### src/rtl/lsu.sv
// rv32i load/store unit: aligned byte-enabled stores, extended loads, valid/ready memory port.
// Optional bus timeout is enabled with `define LSU_TIMEOUT_EN.
module lsu #(
    parameter int TIMEOUT_CYCLES = 255
) (
    input  logic        clk,
    input  logic        rst,
    input  logic        req_valid,
    input  logic        req_we,
    input  logic [2:0]  func_3,
    input  logic [31:0] addr,
    input  logic [31:0] wdata,
    output logic        stall,
    output logic        done,
    output logic [31:0] load_data,
    output logic        fault,
    output logic        mem_valid,
    output logic        mem_we,
    output logic [31:0] mem_addr,
    output logic [3:0]  mem_be,
    output logic [31:0] mem_wdata,
    input  logic        mem_ready,
    input  logic [31:0] mem_rdata
);

    typedef enum logic [1:0] {IDLE, BUSY, RESP} state_t;

    state_t      state;
    state_t      state_n;
    logic        we_r;
    logic [2:0]  f3_r;
    logic [1:0]  off_r;
    logic        fault_r;
    logic        legal;
    logic        timeout;
    logic [3:0]  be_c;
    logic [31:0] wd_c;
    logic [31:0] ext;
    logic [7:0]  rbyte;
    logic [15:0] rhalf;

`ifdef LSU_TIMEOUT_EN
    logic [15:0] cnt;
    assign timeout = (state == BUSY) && !mem_ready
                     && (cnt == 16'(TIMEOUT_CYCLES - 1));
`else
    assign timeout = 1'b0;
`endif

    always_comb begin
        legal = 1'b0;
        case (func_3)
            3'b000:  legal = 1'b1;
            3'b001:  legal = ~addr[0];
            3'b010:  legal = (addr[1:0] == 2'b00);
            3'b100:  legal = ~req_we;
            3'b101:  legal = ~req_we & ~addr[0];
            default: legal = 1'b0;
        endcase
    end

    always_comb begin
        be_c = 4'b1111;
        wd_c = wdata;
        case (func_3[1:0])
            2'b00: begin
                be_c = 4'b0001 << addr[1:0];
                wd_c = {4{wdata[7:0]}};
            end
            2'b01: begin
                be_c = 4'b0011 << addr[1:0];
                wd_c = {2{wdata[15:0]}};
            end
            default: begin
                be_c = 4'b1111;
                wd_c = wdata;
            end
        endcase
    end

    // Lane selection uses the offset latched at request time.
    assign rbyte = 8'(mem_rdata >> {off_r, 3'b000});
    assign rhalf = off_r[1] ? mem_rdata[31:16] : mem_rdata[15:0];

    always_comb begin
        ext = mem_rdata;
        case (f3_r)
            3'b000:  ext = {{24{rbyte[7]}}, rbyte};
            3'b001:  ext = {{16{rhalf[15]}}, rhalf};
            3'b100:  ext = {24'h0, rbyte};
            3'b101:  ext = {16'h0, rhalf};
            default: ext = mem_rdata;
        endcase
    end

    always_comb begin
        state_n = state;
        case (state)
            IDLE: if (req_valid) state_n = legal ? BUSY : RESP;
            BUSY: if (mem_ready || timeout) state_n = RESP;
            RESP: state_n = IDLE;
            default: state_n = IDLE;
        endcase
    end

    always_ff @(posedge clk) begin
        if (rst) begin
            state     <= IDLE;
            we_r      <= 1'b0;
            f3_r      <= 3'b000;
            off_r     <= 2'b00;
            fault_r   <= 1'b0;
            mem_addr  <= 32'h0;
            mem_be    <= 4'b0000;
            mem_wdata <= 32'h0;
            load_data <= 32'h0;
        end else begin
            state <= state_n;
            if (state == IDLE && req_valid) begin
                fault_r <= ~legal;
                if (legal) begin
                    we_r      <= req_we;
                    f3_r      <= func_3;
                    off_r     <= addr[1:0];
                    mem_addr  <= {addr[31:2], 2'b00};
                    mem_be    <= be_c;
                    mem_wdata <= wd_c;
                end
            end
            if (state == BUSY && mem_ready && !we_r)
                load_data <= ext;
            if (timeout)
                fault_r <= 1'b1;
        end
    end

`ifdef LSU_TIMEOUT_EN
    always_ff @(posedge clk) begin
        if (rst || state != BUSY)
            cnt <= 16'h0;
        else if (!mem_ready)
            cnt <= cnt + 16'h1;
    end
`endif

    assign mem_valid = (state == BUSY);
    assign mem_we    = mem_valid & we_r;
    assign done      = (state == RESP);
    assign fault     = done & fault_r;
    assign stall     = req_valid & (state != RESP);

endmodule

### config.mk
export PLATFORM = ihp-sg13g2
export DESIGN_NAME = lsu
export DESIGN_NICKNAME = d
export VERILOG_FILES = /design/src/rtl/lsu.sv
export SDC_FILE = /design/constraint.sdc
export NUM_CORES = 1
export LEC_CHECK = 0
export CAP_MARGIN = 40
export CORE_UTILIZATION = 29
export DETAILED_ROUTE_END_ITERATION = 10
export DONT_BUFFER_PORTS = 1
export GPL_TIMING_DRIVEN = 0
export PLACE_DENSITY = 0.45
export RECOVER_POWER = 50
export SETUP_SLACK_MARGIN = 0.02
export SLEW_MARGIN = 20
export SYNTH_ARGS = -nofsm -noshare
export SYNTH_HDL_FRONTEND = slang
export SYNTH_SLANG_ARGS = --single-unit
### constraint.sdc
create_clock -name clk -period 1 [get_ports clk]
set_clock_uncertainty 0.15 [all_clocks]
set_input_delay 0.05 -clock clk [delete_from_list [all_inputs] [get_ports clk]]
set_output_delay 0.05 -clock clk [all_outputs]
set_load 0.005 [all_outputs]
==> flow_summary.yaml, run 1 <==
run_status:
  outcome: "finished, violations left"
  failed_checks: "negative hold slack, max-fanout violations, negative setup slack"
floorplanning:
  die_width_um: 232
  well_tap_count: 0
  io_pins: 209
  chipHeight_um: 232
  fp.dieArea_mm2: 0.0539
  floorplan.initialDensity: 0.297
  placementRows: 51
  placeable_core_area_mm2: 0.0379
critical_path:
  crit_family: "buffers and inverters"
  crit_fanout: 8
  timing.reg2reg.worst_path_depth: 8
  startpoint: "state[1]"
  crit_slowest_cell: "sg13g2_dfrbpq_2"
  crit_buf_inv: 4
  crit-reg2reg-capture: "load_data[22]"
  crit_required_ns: 1.02
  worst_setup_path_end_kind: "flop"
  critical_path_arrival_ns: 1.31
  timing.critical_path.mode_cell: "sg13g2_buf_2"
  cp-start-kind: "flop"
  setup.worst_path.class: "flop to flop"
  crit_path_max_incr_delay_ns: 0.19
  worst-path-stages: 8
  cp_cell_sequence: "nand2b_2 > inv_4 > nand3b_1 > buf_2 > a21oi_2 > buf_2 > buf_8 > a221oi_1"
  crit_end: "load_data[22]"
  ff2ff_setup_slack_ns: -0.29
  worst_r2r_startpoint: "state[1]"
synthesis:
  synth_largest_area_cell: "sg13g2_dfrbpq_1"
  synth.area.top_cells: "sg13g2_dfrbpq_1 46%, sg13g2_mux2_1 6.0%, sg13g2_o21ai_1 5.1%, sg13g2_a21oi_1 4.7%, sg13g2_a221oi_1 4.6%"
  post_synth_num_cell_types: 34
  yosys_register_bits: 107
  portion_of_synthesized_cell_area_occupied_by_the_leading_cell_type: 0.465
  synth_sequential_area_ratio: 0.465
  most_used_standard_cell_by_instance_count_after_synthesis: "sg13g2_dfrbpq_1"
  syn-instance-count: 622
  synth_ff_type: "sg13g2_dfrbpq_1"
  synth-warning-count: 1
  synth_common_cells: "107 x sg13g2_dfrbpq_1, 63 x sg13g2_o21ai_1, 59 x sg13g2_a21oi_1"
  postSynthAreaPerCell_um2: 18.1
  post_synth_instance_area_mm2: 0.0113
route:
  detail_route.first_pass.iterations: 6
  route.metal3.wl_um: 15200
  routed.top_layer: "Metal5"
  drt-metal2-wl_um: 18500
  post_drt_wl_per_cell_um: 36.7
  initialDrtViolationCount: 359
  wl_um: 34900
  route.antenna.remaining_nets: 0
  metal4WireLength_um: 1240
  via_per_inst: 6.02
  drc: 0
  total_vias_in_the_final_route: 5723
hold_path:
  hold_path.class: "input port to flop"
cts:
  tritoncts: "built"
  numCtsBuffers: 17
  clk_latency_ns: 0.30
  path_clk_slew_ns: 0.03
  cts_htree_levels: 4
  clock_tree.root_cell: "sg13g2_buf_8"
  clk_path_buf_depth: 2
  cts.sinks: 107
grt:
  grt_pass1_vias: 6005
  grt_pass1_wl_um: 49900
  grt.overflow.total: 0
  grt_start_max_net_pins: 17
  grt_antenna_before_repair: 0
  grtUsageTotal: 0.0840
timing:
  clock.fmax_mhz: 775
  post-route-period-util: 1.29
  fanout_violations: 1
  rsz_0062_raised_after_global_routing: "true"
  holdWs_ns: -0.277
  setup-tns-final_ns: -23.48
  tightest_slew_ns: 0.404
  slew-limit-headroom: 0.839
  timing_hold_violations_final: 3
  setup_viol: 109
  worst_slack_ns: -0.290
  finalWorstPathRequiredPeriod_ns: 1.29
  report.final.slew_viol_count: 0
power_and_ir_drop:
  power.share.combinational: 0.174
  power.total_uw: 12000
  cell_internal_pwr_uw: 9700
  swShare: 0.189
  total_leakage_power_uw: 1.46
  ir_drop_uv: 13900
  powerDensity_mw_per_mm2: 692
  switching_power_uw: 2260
  seqPwrFrac: 0.514
  clockPowerShare: 0.312
final_layout:
  instances_no_fill: 951
  layout.nets: 1052
  fill_cells: 2208
  antenna_cells_inserted: 0
  multiInputGateArea_mm2: 0.00485
  syn_to_final_growth_pct: 53.4
  layout_cell_share_with_drive_strength_beyond_1: 0.228
  seqCellArea_mm2: 0.00525
run:
  drv_cap: 0
placed_design:
  routabilityCongestion: 0.545
  hpwl_um: 26500
  numPortBuffers: 0
  detailedPlace.worstSlack_ns: -0.903
  dp.cells: 788
## sequential cells by signal, summed over array words and instances, names as in the netlist
signal	flops
load_data	32
mem_wdata	32
mem_addr	30
mem_be	4
f3_r	3
off_r	2
state	2
fault_r	1
we_r	1
## layer usage
metal	track usage	up-vias
Metal2	0.210	2683
Metal4	0.00258	2
Metal1	-	2888
Metal3	0.132	150
Metal5	0	-
## power by group through the flow
stage               clock network (µW)  registers [µW]  logic (µW)
finish                            3730            6150        2080
floorplan                            0            6150         879
global placement                     0            6210        1070
detailed placement                   0            6220        1170
global route                      3970            6170        2210
CTS                               3840            6160        1900
## per-stage QoR
| step | utilization | area, µm² | hold WS (ns) |
|---|---|---|---|
| after floorplan | - | 12200 | 0.0108 |
| after global placement | 0.322 | 12200 | 0.0165 |
| after detailed placement | 0.333 | 12600 | 0.0208 |
| after CTS | 0.441 | 16700 | -0.292 |
| after global routing | 0.456 | 17300 | -0.297 |
| final | 0.456 | 17300 | -0.277 |
## how the worst min path moves through the flow
| stage | start | to | slack, ns | depth (start not counted) |
|---|---|---|---|---|
| 5_1_grt | mem_ready | state[1] | -0.30 | 2 |
| 6_report | mem_ready | state[1] | -0.28 | 2 |
| 3_3_place_gp | addr[29] | mem_addr[29] | 0.02 | 2 |
| 3_5_place_dp | addr[9] | mem_addr[9] | 0.02 | 2 |
| 4_1_cts | func_3[2] | f3_r[2] | -0.29 | 2 |
| 2_1_floorplan | addr[25] | mem_addr[25] | 0.01 | 2 |
## area by class of cell
| class | count | share of cell area |
|---|---|---|
| flip-flops and latches | 107 | 0.303 |
| tie cells | 109 | 0.0457 |
| clock inverters | 5 | 0.00157 |
| clock buffers | 17 | 0.0433 |
| plain buffers | 66 | 0.0929 |
| repair buffers | 206 | 0.222 |
| multi-input cells | 409 | 0.281 |
| inverters | 32 | 0.0104 |
## repair_timing
item	CTS	global route
pin swaps	105	55
resized for setup	169	56
hold buffers	102	2
endpoints found under the setup margin	110	111
cloned	0	0
setup buffers	31	14
hold endpoints to repair	106	5
## kinds of logic (layout without fill, tap and decap cells)
kind of cell / Yosys count / count (layout) / synth area share
flip-flops: 107 / 107 / 0.465
multiplexers: 42 / 42 / 0.0732
buffers and inverters: 104 / 326 / 0.123
AO/OA/AOI/OAI: 191 / 191 / 0.183
AND/OR/NAND/NOR: 176 / 176 / 0.155
other: 2 / 109 / 0.00129
## cells in the final DEF, fill, tap and decap left out, drive strengths merged
master | Yosys | layout
a21o | 1 | 1
a21oi | 80 | 80
a221oi | 36 | 36
a22oi | 11 | 11
and2 | 10 | 10
and3 | 2 | 2
buf | 72 | 185
dfrbpq | 107 | 107
dlygate4sd3 | 0 | 104
inv | 32 | 37
mux2 | 39 | 39
mux4 | 3 | 3
nand2 | 24 | 24
nand2b | 10 | 10
nand3 | 52 | 52
nand3b | 1 | 1
nor2 | 9 | 9
nor2b | 21 | 21
nor3 | 38 | 38
nor4 | 7 | 7
o21ai | 63 | 63
or2 | 1 | 1
or3 | 1 | 1
tiehi | 1 | 107
tielo | 1 | 2
## worst register-to-register path: cells and delay by family, from the launching register on
kind                   cells  stage delay [ns]
DFF                        1             0.19
buffers and inverters      4             0.38
and+or+nand+nor            2             0.25
AOI/OAI and AO/OA          2             0.20
No activity file was read; power rests on OpenSTA's default activity.
==> run 2: changes to the inputs <==
--- a/config.mk
+++ b/config.mk
@@ -5,6 +5,7 @@
 export SDC_FILE = /design/constraint.sdc
 export NUM_CORES = 1
 export LEC_CHECK = 0
+export ABC_AREA = 1
 export CAP_MARGIN = 40
 export CORE_UTILIZATION = 29
 export DETAILED_ROUTE_END_ITERATION = 10
==> flow_summary.yaml, run 2 <==
run_status:
  outcome: "finished, violations left"
  failed_checks: "negative hold slack, max-fanout violations, negative setup slack"
route:
  drc: 0
  wl_um: 31900
  post_drt_wl_per_cell_um: 32.2
  initialDrtViolationCount: 371
  via_per_inst: 5.65
  drt-metal2-wl_um: 16800
  route.metal3.wl_um: 13700
  detail_route.first_pass.iterations: 4
  metal4WireLength_um: 1400
  route.antenna.remaining_nets: 0
  routed.top_layer: "Metal4"
  total_vias_in_the_final_route: 5603
placed_design:
  dp.cells: 824
  numPortBuffers: 0
  hpwl_um: 24900
  routabilityCongestion: 0.557
  place_area_mm2: 0.0119
timing:
  clock.fmax_mhz: 778
  worst_slack_ns: -0.285
  post-route-period-util: 1.28
  setup_viol: 110
  tightest_slew_ns: 0.283
  slew-limit-headroom: 0.887
  holdWs_ns: -0.291
  rsz_0062_raised_after_global_routing: "true"
  report.final.slew_viol_count: 0
  timing_hold_violations_final: 6
  finalWorstPathRequiredPeriod_ns: 1.28
  fanout_violations: 1
cts:
  cts.sinks: 107
  clk_latency_ns: 0.30
  tritoncts: "built"
  clock_tree.root_cell: "sg13g2_buf_8"
  path_clk_slew_ns: 0.03
  numCtsBuffers: 17
  cts_htree_levels: 4
  clk_path_buf_depth: 2
hold_path:
  hold_path.class: "input port to flop"
  min_from: "addr[0]"
  worstHoldPathCells: 2
  whs_endpoint: "off_r[0]"
final_layout:
  layout_cell_share_with_drive_strength_beyond_1: 0.336
  seqCellArea_mm2: 0.00525
  antenna_cells_inserted: 0
  multiInputGateArea_mm2: 0.00496
  layout.nets: 1084
  largestRegisters: "load_data x32, mem_wdata x32, mem_addr x30"
  layout_commonest_cell: "sg13g2_nand2_2"
  mostFrequentLayoutCells: "118 x sg13g2_nand2_2, 108 x sg13g2_dlygate4sd3_1, 107 x sg13g2_tiehi"
  finalInstanceArea_mm2: 0.0169
  final_util: 0.486
  instances_no_fill: 992
  syn_to_final_growth_pct: 64.7
  fill_cells: 1977
floorplanning:
  fp.dieArea_mm2: 0.0497
  floorplan.initialDensity: 0.295
  placementRows: 49
  placeable_core_area_mm2: 0.0347
  die_width_um: 223
  chipHeight_um: 223
  io_pins: 209
  well_tap_count: 0
critical_path:
  critical_path_arrival_ns: 1.31
  cp-start-kind: "flop"
  crit_buf_inv: 5
  crit_required_ns: 1.03
  cp_cell_sequence: "inv_4 > nor2_2 > nand3_1 > buf_8 > inv_8 > buf_16 > buf_16 > nand2_2 > a21oi_2 > a21oi_2"
  crit_slowest_cell: "sg13g2_dfrbpq_2"
  crit-reg2reg-capture: "load_data[14]"
  crit_fanout: 8
  crit_family: "buffers and inverters"
  timing.reg2reg.worst_path_depth: 10
  worst_setup_path_end_kind: "flop"
  ff2ff_setup_slack_ns: -0.28
  worst_r2r_startpoint: "state[0]"
  setup.worst_path.class: "flop to flop"
  crit_path_max_incr_delay_ns: 0.21
power_and_ir_drop:
  powerDensity_mw_per_mm2: 687
  power.total_uw: 11600
  total_leakage_power_uw: 1.28
  ir_drop_uv: 13200
synthesis:
  post_synth_num_cell_types: 25
  syn-instance-count: 671
  synth_sequential_area_ratio: 0.512
  postSynthAreaPerCell_um2: 15.3
  synth.area.top_cells: "sg13g2_dfrbpq_1 51%, sg13g2_nand2_1 13%, sg13g2_a21oi_1 12%, sg13g2_o21ai_1 4.9%, sg13g2_buf_16 2.2%"
  portion_of_synthesized_cell_area_occupied_by_the_leading_cell_type: 0.512
  synth_largest_area_cell: "sg13g2_dfrbpq_1"
  synth_ff_type: "sg13g2_dfrbpq_1"
  synth-warning-count: 1
  post_synth_instance_area_mm2: 0.0102
  synth_common_cells: "180 x sg13g2_nand2_1, 136 x sg13g2_a21oi_1, 107 x sg13g2_dfrbpq_1"
  yosys_register_bits: 107
  most_used_standard_cell_by_instance_count_after_synthesis: "sg13g2_nand2_1"
grt:
  grt_pass1_vias: 5803
  grt_antenna_before_repair: 0
  grtUsageTotal: 0.0838
  grt.overflow.total: 0
  grt_pass1_wl_um: 45500
  grt_start_max_net_pins: 17
run:
  drv_cap: 0
## run 2: logic make-up (layout without fill, tap and decap cells)
group | after synthesis | count (layout) | synth area share
flip-flops | 107 | 107 | 0.512
AND/OR/NAND/NOR | 262 | 262 | 0.199
buffers and inverters | 88 | 302 | 0.0924
other | 2 | 109 | 0.00142
AO/OA/AOI/OAI | 212 | 212 | 0.195
## run 2: stage by stage
| step | setup TNS (ns) | worst slack, ns | hold WS [ns] |
|---|---|---|---|
| after CTS | -21.94 | -0.277 | -0.322 |
| after detailed placement | -51.69 | -0.810 | 0.00961 |
| after floorplan | -2.97 | -0.0990 | 0.00321 |
| final | -21.84 | -0.285 | -0.291 |
| after global routing | -26.95 | -0.324 | -0.324 |
| after global placement | -17.17 | -0.399 | 0.00682 |
## run 2: worst max path at each step
stage | startpoint | to | slack, ns | cells after the start
2_1_floorplan | f3_r[1] | load_data[19] | -0.1 | 7
3_3_place_gp | state[0] | load_data[28] | -0.40 | 7
3_5_place_dp | func_3[2] | mem_wdata[20] | -0.81 | 13
4_1_cts | state[0] | load_data[12] | -0.28 | 10
5_1_grt | state[0] | load_data[28] | -0.32 | 9
6_report | state[0] | load_data[14] | -0.28 | 10
## run 2: layer usage
metal / global-route usage / vias to the layer above
Metal5: 0 / -
Metal2: 0.208 / 2602
Metal1: - / 2822
Metal3: 0.130 / 179
Metal4: 0.00548 / 0
## run 2: power breakdown
part / switching [µW] / total, µW / internal [µW]
Clock: 1360 / 3870 / 2510
Combinational: 701 / 1590 / 890
Sequential: 103 / 6110 / 6010
Total: 2160 / 11600 / 9410
## run 2: final cells by class
type | instances | share of cell area
inverters | 36 | 0.0131
multi-input cells | 474 | 0.294
plain buffers | 47 | 0.0585
flip-flops and latches | 107 | 0.311
clock inverters | 5 | 0.00161
repair buffers | 188 | 0.226
clock buffers | 26 | 0.0483
tie cells | 109 | 0.0469
## run 2: timing repair
item	CTS	global route
pin swaps	48	40
gates resized for setup	226	77
endpoints found under the hold margin	106	8
hold buffers	105	3
setup endpoints to repair	110	110
setup buffers	25	14
==> run 3: changes to the inputs <==
==> constraint.sdc (replaced) <==
create_clock -name clk -period 1 [get_ports clk]
set_clock_uncertainty 0.15 [all_clocks]
set_input_delay 0.15 -clock clk [delete_from_list [all_inputs] [get_ports clk]]
set_output_delay 0.15 -clock clk [all_outputs]
set_load 0.005 [all_outputs]
==> flow_summary.yaml, run 3 (same netlist as run 2, synthesis figures left out) <==
run_status:
  outcome: "finished, violations left"
  failed_checks: "negative hold slack, max-fanout violations, negative setup slack"
route:
  route.antenna.remaining_nets: 0
  initialDrtViolationCount: 260
  via_per_inst: 5.69
  metal4WireLength_um: 1170
  detail_route.first_pass.iterations: 5
  drt-metal2-wl_um: 17000
  route.metal3.wl_um: 14100
  drc: 0
  post_drt_wl_per_cell_um: 32.8
  total_vias_in_the_final_route: 5590
  wl_um: 32200
cts:
  path_clk_slew_ns: 0.03
  numCtsBuffers: 17
  cts.sinks: 107
  clk_path_buf_depth: 2
  cts.hold.buffers_added: 100
  tritoncts: "built"
  clk_latency_ns: 0.30
  clock_tree.root_cell: "sg13g2_buf_8"
  cts_htree_levels: 4
grt:
  grt_start_max_net_pins: 17
  grt_pass1_vias: 5802
  grt.overflow.total: 0
  grtUsageTotal: 0.0862
  grt_pass1_wl_um: 46800
  grt_antenna_before_repair: 0
floorplanning:
  io_pins: 209
  chipHeight_um: 223
  placeable_core_area_mm2: 0.0347
  die_width_um: 223
  fp.dieArea_mm2: 0.0497
  floorplan.initialDensity: 0.295
  placementRows: 49
  well_tap_count: 0
timing:
  rsz_0062_raised_after_global_routing: "true"
  report.final.slew_viol_count: 0
  slew-limit-headroom: 0.869
  worst_slack_ns: -0.291
  setup_viol: 110
  timing_hold_violations_final: 3
  post-route-period-util: 1.29
  tightest_slew_ns: 0.328
  finalWorstPathRequiredPeriod_ns: 1.29
  clock.fmax_mhz: 775
  holdWs_ns: -0.197
  fanout_violations: 1
hold_path:
  worstHoldPathCells: 2
  hold_path.class: "input port to flop"
power_and_ir_drop:
  powerDensity_mw_per_mm2: 704
  cell_internal_pwr_uw: 9320
  seqPwrFrac: 0.533
  swShare: 0.186
  power.total_uw: 11500
  total_leakage_power_uw: 1.30
  ir_drop_uv: 7830
  switching_power_uw: 2130
  clockPowerShare: 0.337
  power.share.combinational: 0.130
critical_path:
  crit_path_max_incr_delay_ns: 0.20
  startpoint: "state[0]"
  crit_slowest_cell: "sg13g2_dfrbpq_2"
  timing.critical_path.mode_cell: "sg13g2_buf_16"
  crit-reg2reg-capture: "mem_wdata[20]"
  timing.reg2reg.worst_path_depth: 10
  ff2ff_setup_slack_ns: -0.29
  critical_path_arrival_ns: 1.31
  setup.worst_path.class: "flop to flop"
  crit_fanout: 8
  cp_cell_sequence: "buf_1 > nor3_2 > nand2_2 > buf_8 > buf_16 > buf_16 > buf_16 > buf_16 > nand2_2 > a21oi_2"
  worst_r2r_startpoint: "state[0]"
  crit_end: "mem_wdata[20]"
  cp-start-kind: "flop"
  worst_setup_path_end_kind: "flop"
  crit_required_ns: 1.02
final_layout:
  layout_cell_share_with_drive_strength_beyond_1: 0.310
  antenna_cells_inserted: 0
  mostFrequentLayoutCells: "107 x sg13g2_tiehi, 104 x sg13g2_dfrbpq_1, 100 x sg13g2_dlygate4sd3_1"
  layout.nets: 1074
  syn_to_final_growth_pct: 59.1
  layout_commonest_cell: "sg13g2_tiehi"
  largestRegisters: "load_data x32, mem_wdata x32, mem_addr x30"
  finalInstanceArea_mm2: 0.0163
placed_design:
  hpwl_um: 24500
  numPortBuffers: 0
  place_area_mm2: 0.0116
  routabilityCongestion: 0.566
run:
  drv_cap: 0
==> run 3: area by class of cell <==
class                   count  area [µm²]
plain buffers              44         795
clock buffers              26         815
clock inverters             5        27.2
fillers                  2001       18400
inverters                  36         225
multi-input cells         474        4850
flip-flops and latches    107        5250
tie cells                 109         791
repair buffers            181        3530
==> run 3: how the worst min path moves through the flow <==
| stage | startpoint | end | slack [ns] |
|---|---|---|---|
| after floorplan | addr[28] | mem_addr[28] | 0.11 |
| after global placement | addr[2] | mem_addr[2] | 0.11 |
| after detailed placement | wdata[0] | mem_wdata[0] | 0.12 |
| after CTS | addr[0] | off_r[0] | -0.22 |
| after global routing | addr[0] | off_r[0] | -0.23 |
| final | addr[0] | off_r[0] | -0.20 |
==> run 3: what timing repair did <==
item | CTS | global route
setup buffers | 23 | 14
pin swaps | 65 | 40
gates resized for setup | 262 | 52
cloned | 0 | 0
endpoints found under the setup margin | 111 | 111
hold endpoints to repair | 105 | 3
==> run 3: power by group through the flow <==
stage | combinational (µW) | clock [µW] | sequential (µW)
finish | 1490 | 3860 | 6110
global route | 1600 | 4110 | 6120
CTS | 1420 | 3960 | 6110
global placement | 714 | 0 | 6160
floorplan | 559 | 0 | 6110
detailed placement | 768 | 0 | 6170
==> run 3: layer usage <==
layer | GRT usage | vias up | share of wire
Metal3 | 0.135 | 169 | 0.44
Metal4 | 0.00513 | 0 | 0.036
Metal2 | 0.213 | 2619 | 0.53
Metal1 | - | 2802 | -
Metal5 | 0 | - | 0
==> run 3: critical path: cells and delay by family, from the launching register on <==
kind,cells,cell delay [ns]
buffers and inverters,6,0.47
and+or+nand+nor,3,0.27
DFF,1,0.20
AOI/OAI and AO/OA,1,0.05
==> run 3: through the flow <==
| step | util | instances | setup TNS, ns | setup slack, ns |
|---|---|---|---|---|
| floorplan | - | 778 | -7.29 | -0.119 |
| global placement | 0.324 | 778 | -27.13 | -0.354 |
| detailed placement | 0.334 | 824 | -60.59 | -0.827 |
| finish | 0.470 | 982 | -25.29 | -0.291 |
| CTS | 0.462 | 975 | -19.71 | -0.244 |
| global route | 0.470 | 982 | -31.89 | -0.346 |
